## config.mk

```make
export PLATFORM = asap7
export DESIGN_NAME = muldiv_sequencer
export DESIGN_NICKNAME = d
export VERILOG_FILES = /design/src/rtl/muldiv_sequencer.sv
export SDC_FILE = /design/constraint.sdc
export NUM_CORES = 1
export LEC_CHECK = 0
export BUFFER_PORTS_ARGS = -buffer_cell BUFx4_ASAP7_75t_R
export CAP_MARGIN = 20
export CORE_MARGIN = 0.75
export CORE_UTILIZATION = 35
export CORNER = BC
export CTS_CLUSTER_DIAMETER = 30
export DETAILED_ROUTE_END_ITERATION = 8
export PLACE_DENSITY_LB_ADDON = 0.25
export SYNTH_ARGS = -nofsm -noshare
export SYNTH_HDL_FRONTEND = slang
export SYNTH_SLANG_ARGS = --single-unit
```

## constraint.sdc

```tcl
# times in ps, capacitances in fF
create_clock -name clk_i -period 1383 [get_ports clk_i]
set_clock_uncertainty 10 [all_clocks]
set_input_delay 276.6 -clock clk_i [delete_from_list [all_inputs] [get_ports clk_i]]
set_output_delay 276.6 -clock clk_i [all_outputs]
set_load 0.5 [all_outputs]
```

## src/rtl/muldiv_sequencer.sv

```systemverilog
// Iterative RV32M multiply/divide unit: radix-2 shift-add multiply, restoring divide.
// Optional macro MULDIV_EARLY_OUT_EN: zero/overflow operands finish directly from IDLE.
module muldiv_sequencer #(
    parameter int XLEN  = 32,
    parameter int CNT_W = 6
) (
    input  logic            clk_i,
    input  logic            rst_i,
    input  logic            start_i,
    input  logic [2:0]      funct3_i,
    input  logic [XLEN-1:0] op_a_i,
    input  logic [XLEN-1:0] op_b_i,
    input  logic            flush_i,
    output logic            ready_o,
    output logic            busy_o,
    output logic            done_o,
    output logic [XLEN-1:0] result_o
);

    typedef enum logic [1:0] {IDLE, CALC, FIX, DONE} state_t;

    state_t              state_q, state_d;
    logic [CNT_W-1:0]    cnt_q, cnt_d;
    logic [2:0]          funct3_q, funct3_d;
    logic                neg_q, neg_d;
    logic [XLEN-1:0]     opd_q, opd_d;
    logic [2*XLEN-1:0]   acc_q, acc_d;
    logic [XLEN-1:0]     result_q, result_d;

    logic            signedA, signedB, aNeg, bNeg, isDivIn, bZero, negIn;
    logic [XLEN-1:0] aMag, bMag;
    logic [XLEN:0]   mulSum, divTrial;
    logic [2*XLEN-1:0] mulNext, divNext, prodFinal;
    logic [XLEN-1:0] quotFinal, remFinal, fixVal;

    // Operand conditioning at acceptance: magnitudes plus the sign the result must carry.
    assign signedA = (funct3_i == 3'b001) || (funct3_i == 3'b010) ||
                     (funct3_i == 3'b100) || (funct3_i == 3'b110);
    assign signedB = (funct3_i == 3'b001) || (funct3_i == 3'b100) || (funct3_i == 3'b110);
    assign aNeg    = signedA && op_a_i[XLEN-1];
    assign bNeg    = signedB && op_b_i[XLEN-1];
    assign aMag    = aNeg ? -op_a_i : op_a_i;
    assign bMag    = bNeg ? -op_b_i : op_b_i;
    assign isDivIn = funct3_i[2];
    assign bZero   = (op_b_i == '0);

    // A zero divisor must leave the all-ones quotient and the dividend remainder untouched.
    always_comb begin
        negIn = 1'b0;
        if (isDivIn) begin
            negIn = funct3_i[1] ? aNeg : ((aNeg ^ bNeg) && !bZero);
        end else if (funct3_i != 3'b000) begin
            negIn = aNeg ^ bNeg;
        end
    end

`ifdef MULDIV_EARLY_OUT_EN
    logic            ovf, earlyHit;
    logic [XLEN-1:0] earlyVal;

    assign ovf = !funct3_i[0] && (op_a_i == {1'b1, {(XLEN-1){1'b0}}}) && (&op_b_i);

    always_comb begin
        earlyHit = 1'b0;
        earlyVal = '0;
        if (!isDivIn) begin
            earlyHit = (op_a_i == '0) || bZero;
        end else if (bZero) begin
            earlyHit = 1'b1;
            earlyVal = funct3_i[1] ? op_a_i : '1;
        end else if (ovf) begin
            earlyHit = 1'b1;
            earlyVal = funct3_i[1] ? '0 : op_a_i;
        end
    end
`endif

    assign mulSum   = {1'b0, acc_q[2*XLEN-1:XLEN]} + (acc_q[0] ? {1'b0, opd_q} : '0);
    assign mulNext  = {mulSum, acc_q[XLEN-1:1]};
    assign divTrial = acc_q[2*XLEN-1:XLEN-1] - {1'b0, opd_q};
    assign divNext  = divTrial[XLEN] ? {acc_q[2*XLEN-2:0], 1'b0}
                                     : {divTrial[XLEN-1:0], acc_q[XLEN-2:0], 1'b1};

    assign prodFinal = neg_q ? -acc_q : acc_q;
    assign quotFinal = neg_q ? -acc_q[XLEN-1:0] : acc_q[XLEN-1:0];
    assign remFinal  = neg_q ? -acc_q[2*XLEN-1:XLEN] : acc_q[2*XLEN-1:XLEN];

    always_comb begin
        if (!funct3_q[2]) begin
            fixVal = (funct3_q[1:0] == 2'b00) ? prodFinal[XLEN-1:0] : prodFinal[2*XLEN-1:XLEN];
        end else begin
            fixVal = funct3_q[1] ? remFinal : quotFinal;
        end
    end

    always_ff @(posedge clk_i or posedge rst_i) begin
        if (rst_i) begin
            state_q  <= IDLE;
            cnt_q    <= '0;
            funct3_q <= '0;
            neg_q    <= 1'b0;
            opd_q    <= '0;
            acc_q    <= '0;
            result_q <= '0;
        end else begin
            state_q  <= state_d;
            cnt_q    <= cnt_d;
            funct3_q <= funct3_d;
            neg_q    <= neg_d;
            opd_q    <= opd_d;
            acc_q    <= acc_d;
            result_q <= result_d;
        end
    end

    // Flush wins in every busy state; DONE still shows done_o because it is decoded from state.
    always_comb begin
        state_d  = state_q;
        cnt_d    = cnt_q;
        funct3_d = funct3_q;
        neg_d    = neg_q;
        opd_d    = opd_q;
        acc_d    = acc_q;
        result_d = result_q;
        case (state_q)
            IDLE: begin
                if (start_i && !flush_i) begin
                    funct3_d = funct3_i;
                    neg_d    = negIn;
                    cnt_d    = '0;
                    opd_d    = isDivIn ? bMag : aMag;
                    acc_d    = {{XLEN{1'b0}}, (isDivIn ? aMag : bMag)};
                    state_d  = CALC;
`ifdef MULDIV_EARLY_OUT_EN
                    if (earlyHit) begin
                        result_d = earlyVal;
                        state_d  = DONE;
                    end
`endif
                end
            end
            CALC: begin
                if (flush_i) begin
                    state_d = IDLE;
                end else begin
                    acc_d = funct3_q[2] ? divNext : mulNext;
                    cnt_d = cnt_q + CNT_W'(1);
                    if (cnt_q == CNT_W'(XLEN-1)) begin
                        state_d = FIX;
                    end
                end
            end
            FIX: begin
                if (flush_i) begin
                    state_d = IDLE;
                end else begin
                    result_d = fixVal;
                    state_d  = DONE;
                end
            end
            DONE:    state_d = IDLE;
            default: state_d = IDLE;
        endcase
    end

    assign ready_o  = (state_q == IDLE);
    assign busy_o   = (state_q != IDLE);
    assign done_o   = (state_q == DONE);
    assign result_o = result_q;

endmodule

```

# --- After elaboration in Yosys (flattened, before gate mapping) ---
# Cells that the tools add are included.
totals:
  register_bits: 140
  latch_bits: 0
  mem_bits_rw: 0
  mem_bits_ro: 0
  inputBits: 71
  output_inout_bits: 35
  n_memories: 0
classes:
  n_addsub: 8
  mul: 0
  n_div: 0
  n_lt_le_gt_ge: 0
  n_eq_ne: 11
  n_shift: 0
  n_mux: 27
  bitwise_logic: 2
  n_reduce_logical: 21
op_table:
  columns: ["cell", "count"]
  rows:
  - ["$mux W32", 10]
  - ["$mux W64", 5]
  - ["$neg A32 Y32", 4]
  - ["$pmux W64 S2", 1]
  - ["$neg A64 Y64", 1]
  - ["$add A32 B32 Y33", 1]
  - ["$sub A33 B32 Y33", 1]
  - ["$logic_not A32 Y1", 1]
  - ["$mux W6", 2]
  - ["$pmux W6 S2", 1]
  - ["$mux W2", 4]
  - ["$pmux W2 S4", 1]
  - ["$add A6 B1 Y6 const B", 1]
  - ["$eq A3 B3 Y1 const B", 2]
  - ["$eq A6 B5 Y1 const B", 1]
  - ["$reduce_and A2 Y1", 3]
  - ["$logic_or A1 B1 Y1", 5]
  - ["$eq A2 B2 Y1 const B", 2]
  - ["$logic_and A1 B1 Y1", 4]
  - ["$logic_not A2 Y1", 2]
  - ["$reduce_bool A2 Y1", 2]
  - ["$eq A3 B1 Y1 const B", 1]
  - ["$eq A3 B2 Y1 const B", 1]
  - ["$mux W1", 3]
  - ["other kinds (9)", 10]

# --- Longest topological paths before layout ---
# Gate-level depths: netlist of run 1.
depth:
  ltp_word: 9
  mapped_depth: 18

# --- Worst setup path before layout of run 1 ---
# Ideal clock, no wire load.
synth_timing:
  kind: "input to register"
  start: "input op_b_i[4]"
  end: "register acc_q[26]"
  setup_time_ps: 5.4
  arrival_time_ps: 578.3
  required_ps: 1367.6
  path_slack_ps: 789.3
  stages: 10
  cell_sequence: "OR5x1 > OR5x1 > OR5x1 > OR3x1 > OR4x2 > OR3x1 > NAND2x1 > XNOR2x2 > AO222x2 > AO21x1"
synth_via:
  elab_chain_len: 5
synth_rtl:
  columns: ["element", "line_no", "source"]
  rows:
  - ["start, declared", "12", "input logic [XLEN-1:0] op_b_i,"]
  - ["$neg A32 Y32", "43", "assign bMag = bNeg ? -op_b_i : op_b_i;"]
  - ["$mux W32", "43", null]
  - ["$mux W32", "132", "acc_d = {{XLEN{1'b0}}, (isDivIn ? aMag : bMag)};"]
  - ["$mux W64", "127", "if (start_i && !flush_i) begin"]
  - ["$pmux W64 S2", "125", "case (state_q)"]
  - ["end signal, assigned", "103", "acc_q <= '0;"]
  - ["end signal, assigned", "111", "acc_q <= acc_d;"]
  - ["end, declared", "27", "logic [2*XLEN-1:0] acc_q, acc_d;"]
# Every way passes these cells. The select of a mux whose other input is x is not followed.
# A chain may end at the register's enable or synchronous reset.

# --- Worst setup path after layout of run 1 ---
layout_timing:
  start: "input funct3_i[2]"
  end: "register acc_q[18]"
layout_via:
  elab_chain_len: 9
  elab_cells_between_ends: 16
  cone_classes: "4 x eq/ne; 5 x mux; 7 x reduce/logical"
layout_rtl:
  columns: ["element", "line_no", "source"]
  rows:
  - ["start, declared", "10", "input logic [2:0] funct3_i,"]
  - ["$eq A3 B1 Y1 / $eq A3 B2 Y1 (equally long branches)", "37, 39", null]
  - ["$logic_or A1 B1 Y1 (2 in a row)", "37", "assign signedA = (funct3_i == 3'b001) || (funct3_i == 3'b010) ||"]
  - ["$logic_or A1 B1 Y1", "38", "(funct3_i == 3'b100) || (funct3_i == 3'b110);"]
  - ["$logic_and A1 B1 Y1", "40", "assign aNeg = signedA && op_a_i[XLEN-1];"]
  - ["$mux W32", "42", "assign aMag = aNeg ? -op_a_i : op_a_i;"]
  - ["$mux W32 (*)", "132", null]
  - ["$mux W64 (*)", "127", null]
  - ["$pmux W64 S2 (*)", "125", null]
# Mark *: on every way between the ends. The rest lies on a longest branch, timed or not. The select of a mux whose other input is x is not followed.

==> reports/qor.txt, run 1 <==
all-layer global routing usage -> 11.7%
Mapped Cells -> 2221
Pleak -> 192 nW
setup violators final -> 0
Mapped Area -> 269 µm²
Logic pwr share -> 68.4%
routability cong. -> 0.615
per-cell routed wire length -> 3.29 µm
Final TNS setup -> 0 ps
Sw Pwr -> 0.692 mW
post-cts sizing count -> 0
full die area -> 853 µm²
global-route wire length before repair -> 12.1 mm
Syn Area/Cell -> 0.121 µm²
post-synthesis async set-or-reset flop share -> 100%
Layout area overhead -> 7.40%
Required @ worst endpoint -> 1416 ps
Setup crit end kind -> flop
Hold Path Class -> flop to flop
crit-path cells -> BUFx4, INVx1, NOR2x1, AO21x1, AND2x2, AND2x2, XNOR2x2, AO21x1, AO21x1, OA211x2, AOI21x1
Synth Register Bits -> 140
htree depth -> 4
Core Box Area -> 761 µm²
Synth top area share -> 19.8%
switch share -> 42.4%
final WL -> 8.49 mm
relative slew slack -> -62.5%
final hold vios -> 0
worst skew pair latency -> 71 ps
vias per inst -> 8.89
Seq/Total Area, Yosys -> 19.8%
clk slew on worst S/H paths -> 11 ps
area leader, netlist -> DFFASRHQNx1
CP bufs+invs -> 2
Hold Buf Count CTS -> 0
pre-CTS WS -> 704 ps
CTS Buffer Depth -> 2
Worst path slowest cell -> INVx1
FP Rows -> 102
most instantiated cells after synthesis -> 254 x XNOR2x2, 223 x AO21x1, 184 x BUFx2, 158 x OA21x2, 148 x INVx1
Synthesis Warnings -> 1
r2r setup slk -> 821 ps
count leader, synth -> XNOR2x2
# nets final -> 2383
Die Wd -> 29.2 µm
Die Height -> 29.2 µm
Final Max Tran Viols -> 80
Final min period -> 622 ps
Initial DRC Count -> 605
share of cells above drive strength 1 -> 42.8%
Critical Path AT -> 655 ps
Clock Sinks -> 140
element type at the critical path start -> primary input
Initial Util -> 35.3%
clock network fraction of design power -> 13.0%
total setup buffers inserted after CTS -> 0
fmax -> 1.61 GHz
largest net degree at the start of global routing -> 115
MaxCap Viol Count -> 0
status -> complete, but fails checks
Peak VDD IR -> 1.85 mV
ranking of synthesized cells by area -> DFFASRHQNx1 20%, XNOR2x2 15%, AO21x1 7.3%
final antenna-violating net count -> 0
CTS tree -> built
failing checks -> slew limit
Least-Margin Pin Slew -> 520 ps
vias in the first global route -> 19369
ant diodes -> 0
worst setup margin -> 761 ps
CP max FO -> 53
Cell Int Power -> 0.941 mW
TritonCTS buffer count -> 17
dpl hpwl -> 6.40 mm
total number of vias -> 22923
Top delay family on crit path -> buffers and inverters
Seq pwr share -> 18.6%
port bufs -> 105
drt pass-1 iters -> 4
crit-path most repeated cell -> AO21x1
global route overflow -> 0
fin crit share -> 45.0%
Root Buffer -> BUFx8
RSZ-0062 raised after global routing -> false
critical path type -> primary input to flop
crit-path max cell delay -> 112 ps
# IOs -> 106
Netlist cell types -> 42
DR DRC count -> 0
top_reg_cell synth -> DFFASRHQNx1
power density over the cells -> 5660 nW/µm²
## worst paths after layout
path,startpoint,cells past startpoint,end
worst max-delay path,funct3_i[2],11,acc_q[18]$_DFFE_PP0P_
worst min-delay path,result_o[3]$_DFFE_PP0P_,1,result_o[3]$_DFFE_PP0P_
worst max register to register,acc_q[0]$_DFFE_PP0P_,10,acc_q[60]$_DFFE_PP0P_
worst min register to register,result_o[3]$_DFFE_PP0P_,1,result_o[3]$_DFFE_PP0P_
max in group asynchronous,rst_i,3,opd_q[31]$_DFFE_PP0P_
min in group asynchronous,rst_i,2,result_o[19]$_DFFE_PP0P_
## metal layers
layer	part of all wire, %	wire [µm]	up-vias	global-route usage, %
M1	-	-	7929	-
M2	38	3190	12998	27.1
M3	48	4070	1839	23.1
M4	12	1060	151	4.57
M5	1.8	157	4	1.93
M6	0	0	2	0
M7	0.024	2	-	0
## power groups by stage
stage | logic, mW | registers [mW] | clock network [mW]
after detailed placement | 1.09 | 0.304 | 0
after global placement | 1.09 | 0.303 | 0
after global routing | 1.14 | 0.308 | 0.220
after floorplan | 1.07 | 0.204 | 0
final | 1.12 | 0.304 | 0.213
after CTS | 1.09 | 0.301 | 0.213
## cell families (layout without fill, tap and decap cells)
logic type,Yosys count,count (layout),share of synthesized area (%)
flops,140,140,19.8
buf+inv,332,295,7.40
compound gates,685,685,28.5
other cells,1,140,0.0163
xor+xnor,292,292,17.4
simple gates,731,731,24.9
fa+ha+maj,40,40,2.01
## through the flow
step,instances,utilization [%],hold WS (ps),total power [mW],area [µm²]
after floorplan,2360,-,26.9,1.27,275
after global placement,2546,36.8,27.9,1.39,281
after detailed placement,2546,36.8,28.0,1.39,281
after CTS,2578,37.9,28.3,1.61,288
after global routing,2579,37.9,30.0,1.67,289
final,2579,37.9,28.3,1.63,289
## layout by cell type, fill, tap and decap left out, types with 34 or more instances in the layout
master | synthesis | layout
AND2x2 | 139 | 139
AND3x1 | 90 | 90
AND4x1 | 34 | 34
AO21x1 | 223 | 223
AO221x1 | 39 | 39
AOI21x1 | 43 | 43
BUFx4 | 0 | 105
DFFASRHQNx1 | 140 | 140
INVx1 | 148 | 146
MAJx2 | 38 | 38
NAND2x1 | 117 | 117
NOR2x1 | 89 | 89
OA211x2 | 98 | 98
OA21x2 | 158 | 158
OR2x2 | 65 | 65
OR3x1 | 111 | 111
OR4x1 | 40 | 40
TIEHIx1 | 1 | 140
XNOR2x2 | 254 | 254
XOR2x2 | 38 | 38
## registers in the layout, summed over array words and instances, names as in the netlist
name,flops
opd_q,32
acc_q,64
state_q,2
funct3_q,3
cnt_q,6
result_o,32
neg_q,1
## worst reg2reg max path, stage delays in order, from the launching register on
cell	delay (ps)
DFFASRHQNx1	63
BUFx6f	34
OR5x1	247
AO32x1	28
OA211x2	28
AO31x2	15
AO21x1	26
OR3x1	28
OA211x2	28
XOR2x2	25
AO221x1	18
## final cells by class
| type | instances | area (µm²) |
|---|---|---|
| tap | 256 | 7.46 |
| sequential | 140 | 53.1 |
| tie | 140 | 6.12 |
| clock buffer | 20 | 5.83 |
| clock inverter | 12 | 1.87 |
| multi-input combinational | 1748 | 196 |
| timing repair buffer | 115 | 12.0 |
| fill | 3766 | 473 |
| inverter | 148 | 6.52 |
Note: power is estimated with default switching activity, not from simulation.
==> inputs of run 2 (changes only) <==
Settings changed: ABC_AREA from default to 1.
Clock period 1383 ps to 499 ps, I/O delays scaled along.
==> run 2 against run 1 <==
Compared with the run above: the flow now finishes without violations; global-route usage decreased by 0.18 points; setup slack worse by 670 ps; hold slack improved by 1.1 ps; clock power grew to 2.7 times the previous value; total power grew to 4.7 times the previous value.
==> reports/qor.txt, run 2 <==
total setup buffers inserted after CTS -> 0 (unchanged)
Initial Util -> 35.2% (-0.055 points)
full die area -> 985 µm² (+15%)
total number of vias -> 25001 (+9.1%)
CTS Buffer Depth -> 2 (unchanged)
FF-to-FF End -> acc_q[34]$_DFFE_PP0P_
clk slew on worst S/H paths -> 12 ps (about the same)
CP bufs+invs -> 1 (-1)
fmax -> 2.45 GHz
Hold Path Class -> flop to flop
Critical Path AT -> 444 ps (-211 ps)
share of cells above drive strength 1 -> 22.8% (-20 points)
crit-path most repeated cell -> OAI21x1
Least-Margin Pin Slew -> 275 ps (-245 ps)
Seq/Total Area, Yosys -> 17.0% (-2.8 points)
port bufs -> 105 (unchanged)
Mapped Area -> 312 µm² (+16%)
WHS Endpoint -> result_o[1]$_DFFE_PP0P_
Die Height -> 31.4 µm (+7.4%)
crit-path cells -> INVx1, NOR2x1, FAx1, OAI21x1, AOI21x1, NAND2x1, AOI21x1, OAI21x1, NAND2x2, XOR2x2, AND3x1, OAI21x1, NAND2x1
final antenna-violating net count -> 0 (unchanged)
CTS tree -> built
setup violators final -> 0 (unchanged)
Initial DRC Count -> 422 (-30%)
Syn Area/Cell -> 0.112 µm² (-7.8%)
Die Wd -> 31.4 µm (+7.4%)
r2r setup slk -> 91 ps (-729 ps)
Root Buffer -> BUFx8
# nets final -> 3022 (+27%)
r2r worst-path depth -> 13 (+3)
power density over the cells -> 22900 nW/µm² (+300%)
Most flops, register -> acc_q
Hold WS -> 29.4 ps (+1.15 ps)
final hold vios -> 0 (unchanged)
beginning of the worst hold path -> result_o[1]$_DFFE_PP0P_
Setup crit end kind -> flop
relative slew slack -> 13.9% (+76 points)
vias in the first global route -> 21567 (+11%)
top_reg_cell synth -> DFFASRHQNx1
element type at the critical path start -> flop
Mapped Cells -> 2802 (+26%)
drt pass-1 iters -> 4 (unchanged)
crit-path max cell delay -> 72 ps (-41 ps)
design area -> 334 µm² (+16%)
Final min period -> 408 ps
Final Core Density -> 37.7% (-0.20 points)
largest net degree at the start of global routing -> 98 (-15%)
Top delay family on crit path -> simple AND/OR/NAND/NOR gates
area leader, netlist -> DFFASRHQNx1
Hold Buf Count CTS -> 0 (unchanged)
Peak VDD IR -> 9.84 mV (+430%)
Clock Sinks -> 140 (unchanged)
fin crit share -> 81.7%
final WL -> 9.52 mm (+12%)
all-layer global routing usage -> 11.5% (-0.18 points)
Synth Register Bits -> 140 (unchanged)
TritonCTS buffer count -> 17 (unchanged)
area post-placement -> 327 µm² (+17%)
RSZ-0062 raised after global routing -> false
critical path type -> flop to flop
Pleak -> 195 nW (+1.6%)
R2R Path Start -> acc_q[31]$_DFFE_PP0P_
Netlist cell types -> 44 (+4.8%)
most instantiated cells after synthesis -> 361 x NOR2x1, 353 x INVx1, 332 x NAND2x1, 263 x AOI21x1, 252 x OAI21x1
max reg flops -> 64 (unchanged)
ant diodes -> 0 (unchanged)
CP max FO -> 34 (-36%)
commonest non-fill, non-tap cell in the layout -> NOR2x1
Final TNS setup -> 0 ps (unchanged)
Synth top area share -> 17.0% (-2.8 points)
post-cts sizing count -> 0 (unchanged)
# IOs -> 106 (unchanged)
status -> completed
Core Box Area -> 887 µm² (+16%)
FP Rows -> 110 (+7.8%)
worst skew pair latency -> 64 ps (-7 ps)
MaxCap Viol Count -> 0 (unchanged)
count leader, synth -> NOR2x1
Worst path slowest cell -> XOR2x2
ranking of synthesized cells by area -> DFFASRHQNx1 17%, NOR2x1 10%, AOI21x1 9.8%
global-route wire length before repair -> 13.6 mm (+13%)
commonest non-fill, non-tap cells in the layout -> 360 x NOR2x1, 351 x INVx1, 332 x NAND2x1
total power -> 7.66 mW (+370%)
worst hold path depth -> 1 (unchanged)
dpl hpwl -> 7.95 mm (+24%)
htree depth -> 4 (unchanged)
Synthesis Warnings -> 1 (unchanged)
Layout area overhead -> 7.00%
global route overflow -> 0 (unchanged)
per-cell routed wire length -> 2.94 µm (-11%)
Final Max Tran Viols -> 0 (-100%)
DR DRC count -> 0 (unchanged)
Required @ worst endpoint -> 535 ps (-880 ps)
routability cong. -> 0.608 (-1.2%)
post-synthesis async set-or-reset flop share -> 100% (unchanged)
vias per inst -> 7.72 (-13%)
## run 2: final cells by class
class                           count  area [µm²]
Tap cell                          276        8.05
Sequential cell                   140        53.1
Tie cell                          140        6.12
Timing Repair Buffer              139        14.0
Inverter                          377        16.9
Clock buffer                       22        5.99
Fill cell                        4789         553
Multi-Input combinational cell   2134         229
Clock inverter                     10        1.18
## run 2: through the flow
step	cells	worst slack (ps)
6_report	3238	91.4
4_1_cts	3238	101
3_5_place_dp	3206	106
3_3_place_gp	3206	109
5_1_grt	3238	81.4
2_1_floorplan	2941	128
## run 2: how the worst max path moves through the flow
| stage | startpoint | endpoint | cells past startpoint |
|---|---|---|---|
| 3_5_place_dp | acc_q[31]$_DFFE_PP0P_ | acc_q[34]$_DFFE_PP0P_ | 13 |
| 5_1_grt | acc_q[31]$_DFFE_PP0P_ | acc_q[34]$_DFFE_PP0P_ | 13 |
| 6_report | acc_q[31]$_DFFE_PP0P_ | acc_q[34]$_DFFE_PP0P_ | 13 |
| 2_1_floorplan | rst_i | acc_q[0]$_DFFE_PP0P_ | 1 |
| 4_1_cts | acc_q[31]$_DFFE_PP0P_ | acc_q[34]$_DFFE_PP0P_ | 13 |
| 3_3_place_gp | acc_q[31]$_DFFE_PP0P_ | acc_q[34]$_DFFE_PP0P_ | 13 |
## run 2: routing by layer
layer  vias up  GRT usage (%)  wire [µm]
M1        9231              -          -
M2       14296           28.8       4030
M3        1340           22.6       4560
M4         134           2.18        739
M5           0           2.12        199
M6           0              0          0
M7           -              0          0
## run 2: power by group
| group | internal [mW] | leakage [nW] | switching, mW |
|---|---|---|---|
| sequential | 0.711 | 16.2 | 0.456 |
| clock | 0.355 | 6.72 | 0.227 |
| combinational | 2.46 | 172 | 3.45 |
| total | 3.53 | 195 | 4.13 |
## run 2: logic make-up (layout without fill, tap and decap cells)
logic type | Yosys count | after routing | synth area share [%]
DFF | 140 | 140 | 17.0
buffers and inverters | 527 | 548 | 9.75
other | 1 | 140 | 0.0140
AOI/OAI and AO/OA | 889 | 889 | 31.5
adders and majority gates | 2 | 2 | 0.131
and+or+nand+nor | 1046 | 1046 | 31.5
xor gates and xnor gates | 197 | 197 | 10.1
==> inputs of run 3 (changes only) <==
Settings changed: ABC_AREA 1 to 0.
Clock period 499 ps to 340 ps, I/O delays scaled along.
==> run 3 against run 2 <==
Compared with the run above: the run now ends with setup timing unresolved; setup slack worse by 100 ps; sequential cell count is the same; sequential share of layout area increased by 1.0 points; via count down 4.9%; global-route usage is 0.58 points higher; sequential power is 23% lower; core utilization up 3.5 points; hold slack got worse by 22 ps; count of clock-buffer cells in the layout shrank 4; critical path depth fell by 1; wire length shrank 7.7%.
==> reports/qor.txt, run 3 (synthesis results as in run 1) <==
routing usage on M4 -> 3.71% (+1.5 points)
Critical Path AT -> 389 ps (-55 ps)
MaxCap Viol Count -> 0 (unchanged)
dpl cells -> 2794 (-13%)
Root Buffer -> BUFx8
Multi-input gate area -> 196 µm² (-14%)
Least-Margin Pin Slew -> 135 ps (-140 ps)
Final Core Density -> 41.2% (+3.5 points)
Most flops, register -> acc_q
r2r worst-path depth -> 12 (-1)
DR DRC count -> 0 (unchanged)
Layout area overhead -> 16.8%
# IOs -> 106 (unchanged)
area post-placement -> 304 µm² (-7.0%)
final hold vios -> 0 (unchanged)
Setup crit end kind -> flop
Hold Path Class -> primary input to flop
Finished Layout Cells -> 2839 (-12%)
all-layer global routing usage -> 12.1% (+0.58 points)
commonest non-fill, non-tap cells in the layout -> 254 x XNOR2x2, 230 x BUFx3, 222 x AO21x1
Initial DRC Count -> 584 (+38%)
design area -> 314 µm² (-6.1%)
worst skew pair latency -> 65 ps (about the same)
TritonCTS buffer count -> 17 (unchanged)
dpl hpwl -> 7.05 mm (-11%)
Final Max Tran Viols -> 0 (unchanged)
Clock Sinks -> 140 (unchanged)
power density over the cells -> 22500 nW/µm² (-1.6%)
full die area -> 853 µm² (-13%)
element type at the critical path start -> flop
routability cong. -> 0.640 (+5.3%)
setup violators final -> 28 (+28)
R2R Path Start -> acc_q[0]$_DFFE_PP0P_
Hold WS -> 7.38 ps (-22.1 ps)
Peak VDD IR -> 7.44 mV (-24%)
CP max FO -> 30 (-12%)
Required @ worst endpoint -> 376 ps (-159 ps)
clk slew on worst S/H paths -> 12 ps (about the same)
r2r setup slk -> -13 ps (-104 ps)
FF-to-FF End -> acc_q[60]$_DFFE_PP0P_
critical path type -> flop to flop
Initial Util -> 35.3% (+0.055 points)
Pleak -> 220 nW (+13%)
status -> complete, but fails checks
CTS Buffer Depth -> 2 (unchanged)
beginning of the worst hold path -> flush_i
final WL -> 8.79 mm (-7.7%)
per-cell routed wire length -> 3.10 µm (+5.3%)
# fillers -> 3874 (-19%)
Die Height -> 29.2 µm (-6.9%)
drt pass-1 iters -> 7 (+3)
RSZ-0062 raised after global routing -> true
Die Wd -> 29.2 µm (-6.9%)
vias per inst -> 8.37 (+8.4%)
M3 usage -> 24.5% (+1.9 points)
Final min period -> 353 ps (-54.8 ps)
Hold Buf Count CTS -> 0 (unchanged)
GR Util M2 -> 27.5% (-1.2 points)
failing checks -> setup timing
port bufs -> 105 (unchanged)
WHS Endpoint -> state_q[0]$_DFFE_PP0P_
# nets final -> 2643 (-13%)
Final TNS setup -> -122 ps (-122 ps)
worst setup margin -> -12.8 ps (-104 ps)
commonest non-fill, non-tap cell in the layout -> XNOR2x2
FP Rows -> 102 (-7.3%)
total number of vias -> 23769 (-4.9%)
register area -> 53.1 µm² (unchanged)
largest net degree at the start of global routing -> 43 (-56%)
global route overflow -> 0 (unchanged)
max reg flops -> 64 (unchanged)
fin crit share -> 104% (+22 points)
ant diodes -> 0 (unchanged)
htree depth -> 4 (unchanged)
final antenna-violating net count -> 0 (unchanged)
global-route wire length before repair -> 12.5 mm (-8.3%)
relative slew slack -> 57.7% (+44 points)
share of cells above drive strength 1 -> 49.0% (+26 points)
layer with the highest usage -> M2
vias in the first global route -> 20493 (-5.0%)
Core Box Area -> 761 µm² (-14%)
CTS tree -> built
worst hold path depth -> 2 (+1)
fmax -> 2.83 GHz (+16%)
[run 3: changes by cell type in the layout (fill, tap and decap cells not counted), moves of 64 or more]
cell / previous run / this run
XOR2x2: 165 / 38
AOI21x1: 263 / 43
INVx1: 351 / 144
NAND2x1: 332 / 117
OAI21x1: 252 / 25
OR3x1: 7 / 110
OA21x2: 94 / 158
OA211x2: 1 / 98
NOR2x1: 360 / 88
BUFx3: 28 / 230
XNOR2x2: 29 / 254
[run 3: stage by stage]
step,setup slack [ps],total power [mW]
6_report,-12.8,7.07
5_1_grt,-17.0,7.24
4_1_cts,-4.71,6.98
3_5_place_dp,-25.0,6.12
3_3_place_gp,-25.1,6.10
2_1_floorplan,-67.6,5.21
[run 3: power breakdown]
group | internal [mW] | leakage, nW | total (mW) | switching (mW)
Clock | 0.483 | 6.45 | 0.829 | 0.346
Combinational | 2.96 | 198 | 5.34 | 2.38
Sequential | 0.690 | 15.8 | 0.902 | 0.213
[run 3: layout make-up]
class,count,share of cell area [%]
clock buffer,18,1.71
clock inverter,14,0.558
inverter,148,2.09
multi-input combinational,1748,62.6
sequential,140,16.9
tap,256,2.38
tie,140,1.95
timing repair buffer,375,11.8
[run 3: metal layers]
layer,routed length [µm],vias to the layer above,part of all wire [%]
M2,3220,13463,37
M4,1010,158,11
M6,0,0,0
M5,249,2,2.8
M7,0,-,0
M3,4310,1698,49
M1,-,8448,-
[run 3: worst max-delay path by stage]
stage | start | endpoint | slack, ps | depth (start not counted)
final | acc_q[0]$_DFFE_PP0P_ | acc_q[60]$_DFFE_PP0P_ | -13 | 12
after global routing | opd_q[0]$_DFFE_PP0P_ | acc_q[48]$_DFFE_PP0P_ | -17 | 13
after CTS | acc_q[31]$_DFFE_PP0P_ | acc_q[34]$_DFFE_PP0P_ | -5 | 12
after detailed placement | op_b_i[1] | acc_q[26]$_DFFE_PP0P_ | -25 | 11
after global placement | op_b_i[1] | acc_q[26]$_DFFE_PP0P_ | -25 | 11
after floorplan | acc_q[0]$_DFFE_PP0P_ | acc_q[63]$_DFFE_PP0P_ | -68 | 18
[run 3: critical path, stage by stage (launching register included)]
cell and delay, ps:
DFFASRHQNx1 45, BUFx3 20, BUFx12f 14, BUFx12f 24
OR5x1 33, AND3x1 19, OA21x2 25, OA21x2 19
OR3x1 20, AND4x1 13, OA211x2 23, XOR2x2 27
AO221x1 19
[run 3: timing repair]
item	in CTS	in global routing
setup buffers	2	9
endpoints found under the setup margin	39	40
gates cloned	1	1
pin swaps	5	10
resized for setup	14	12
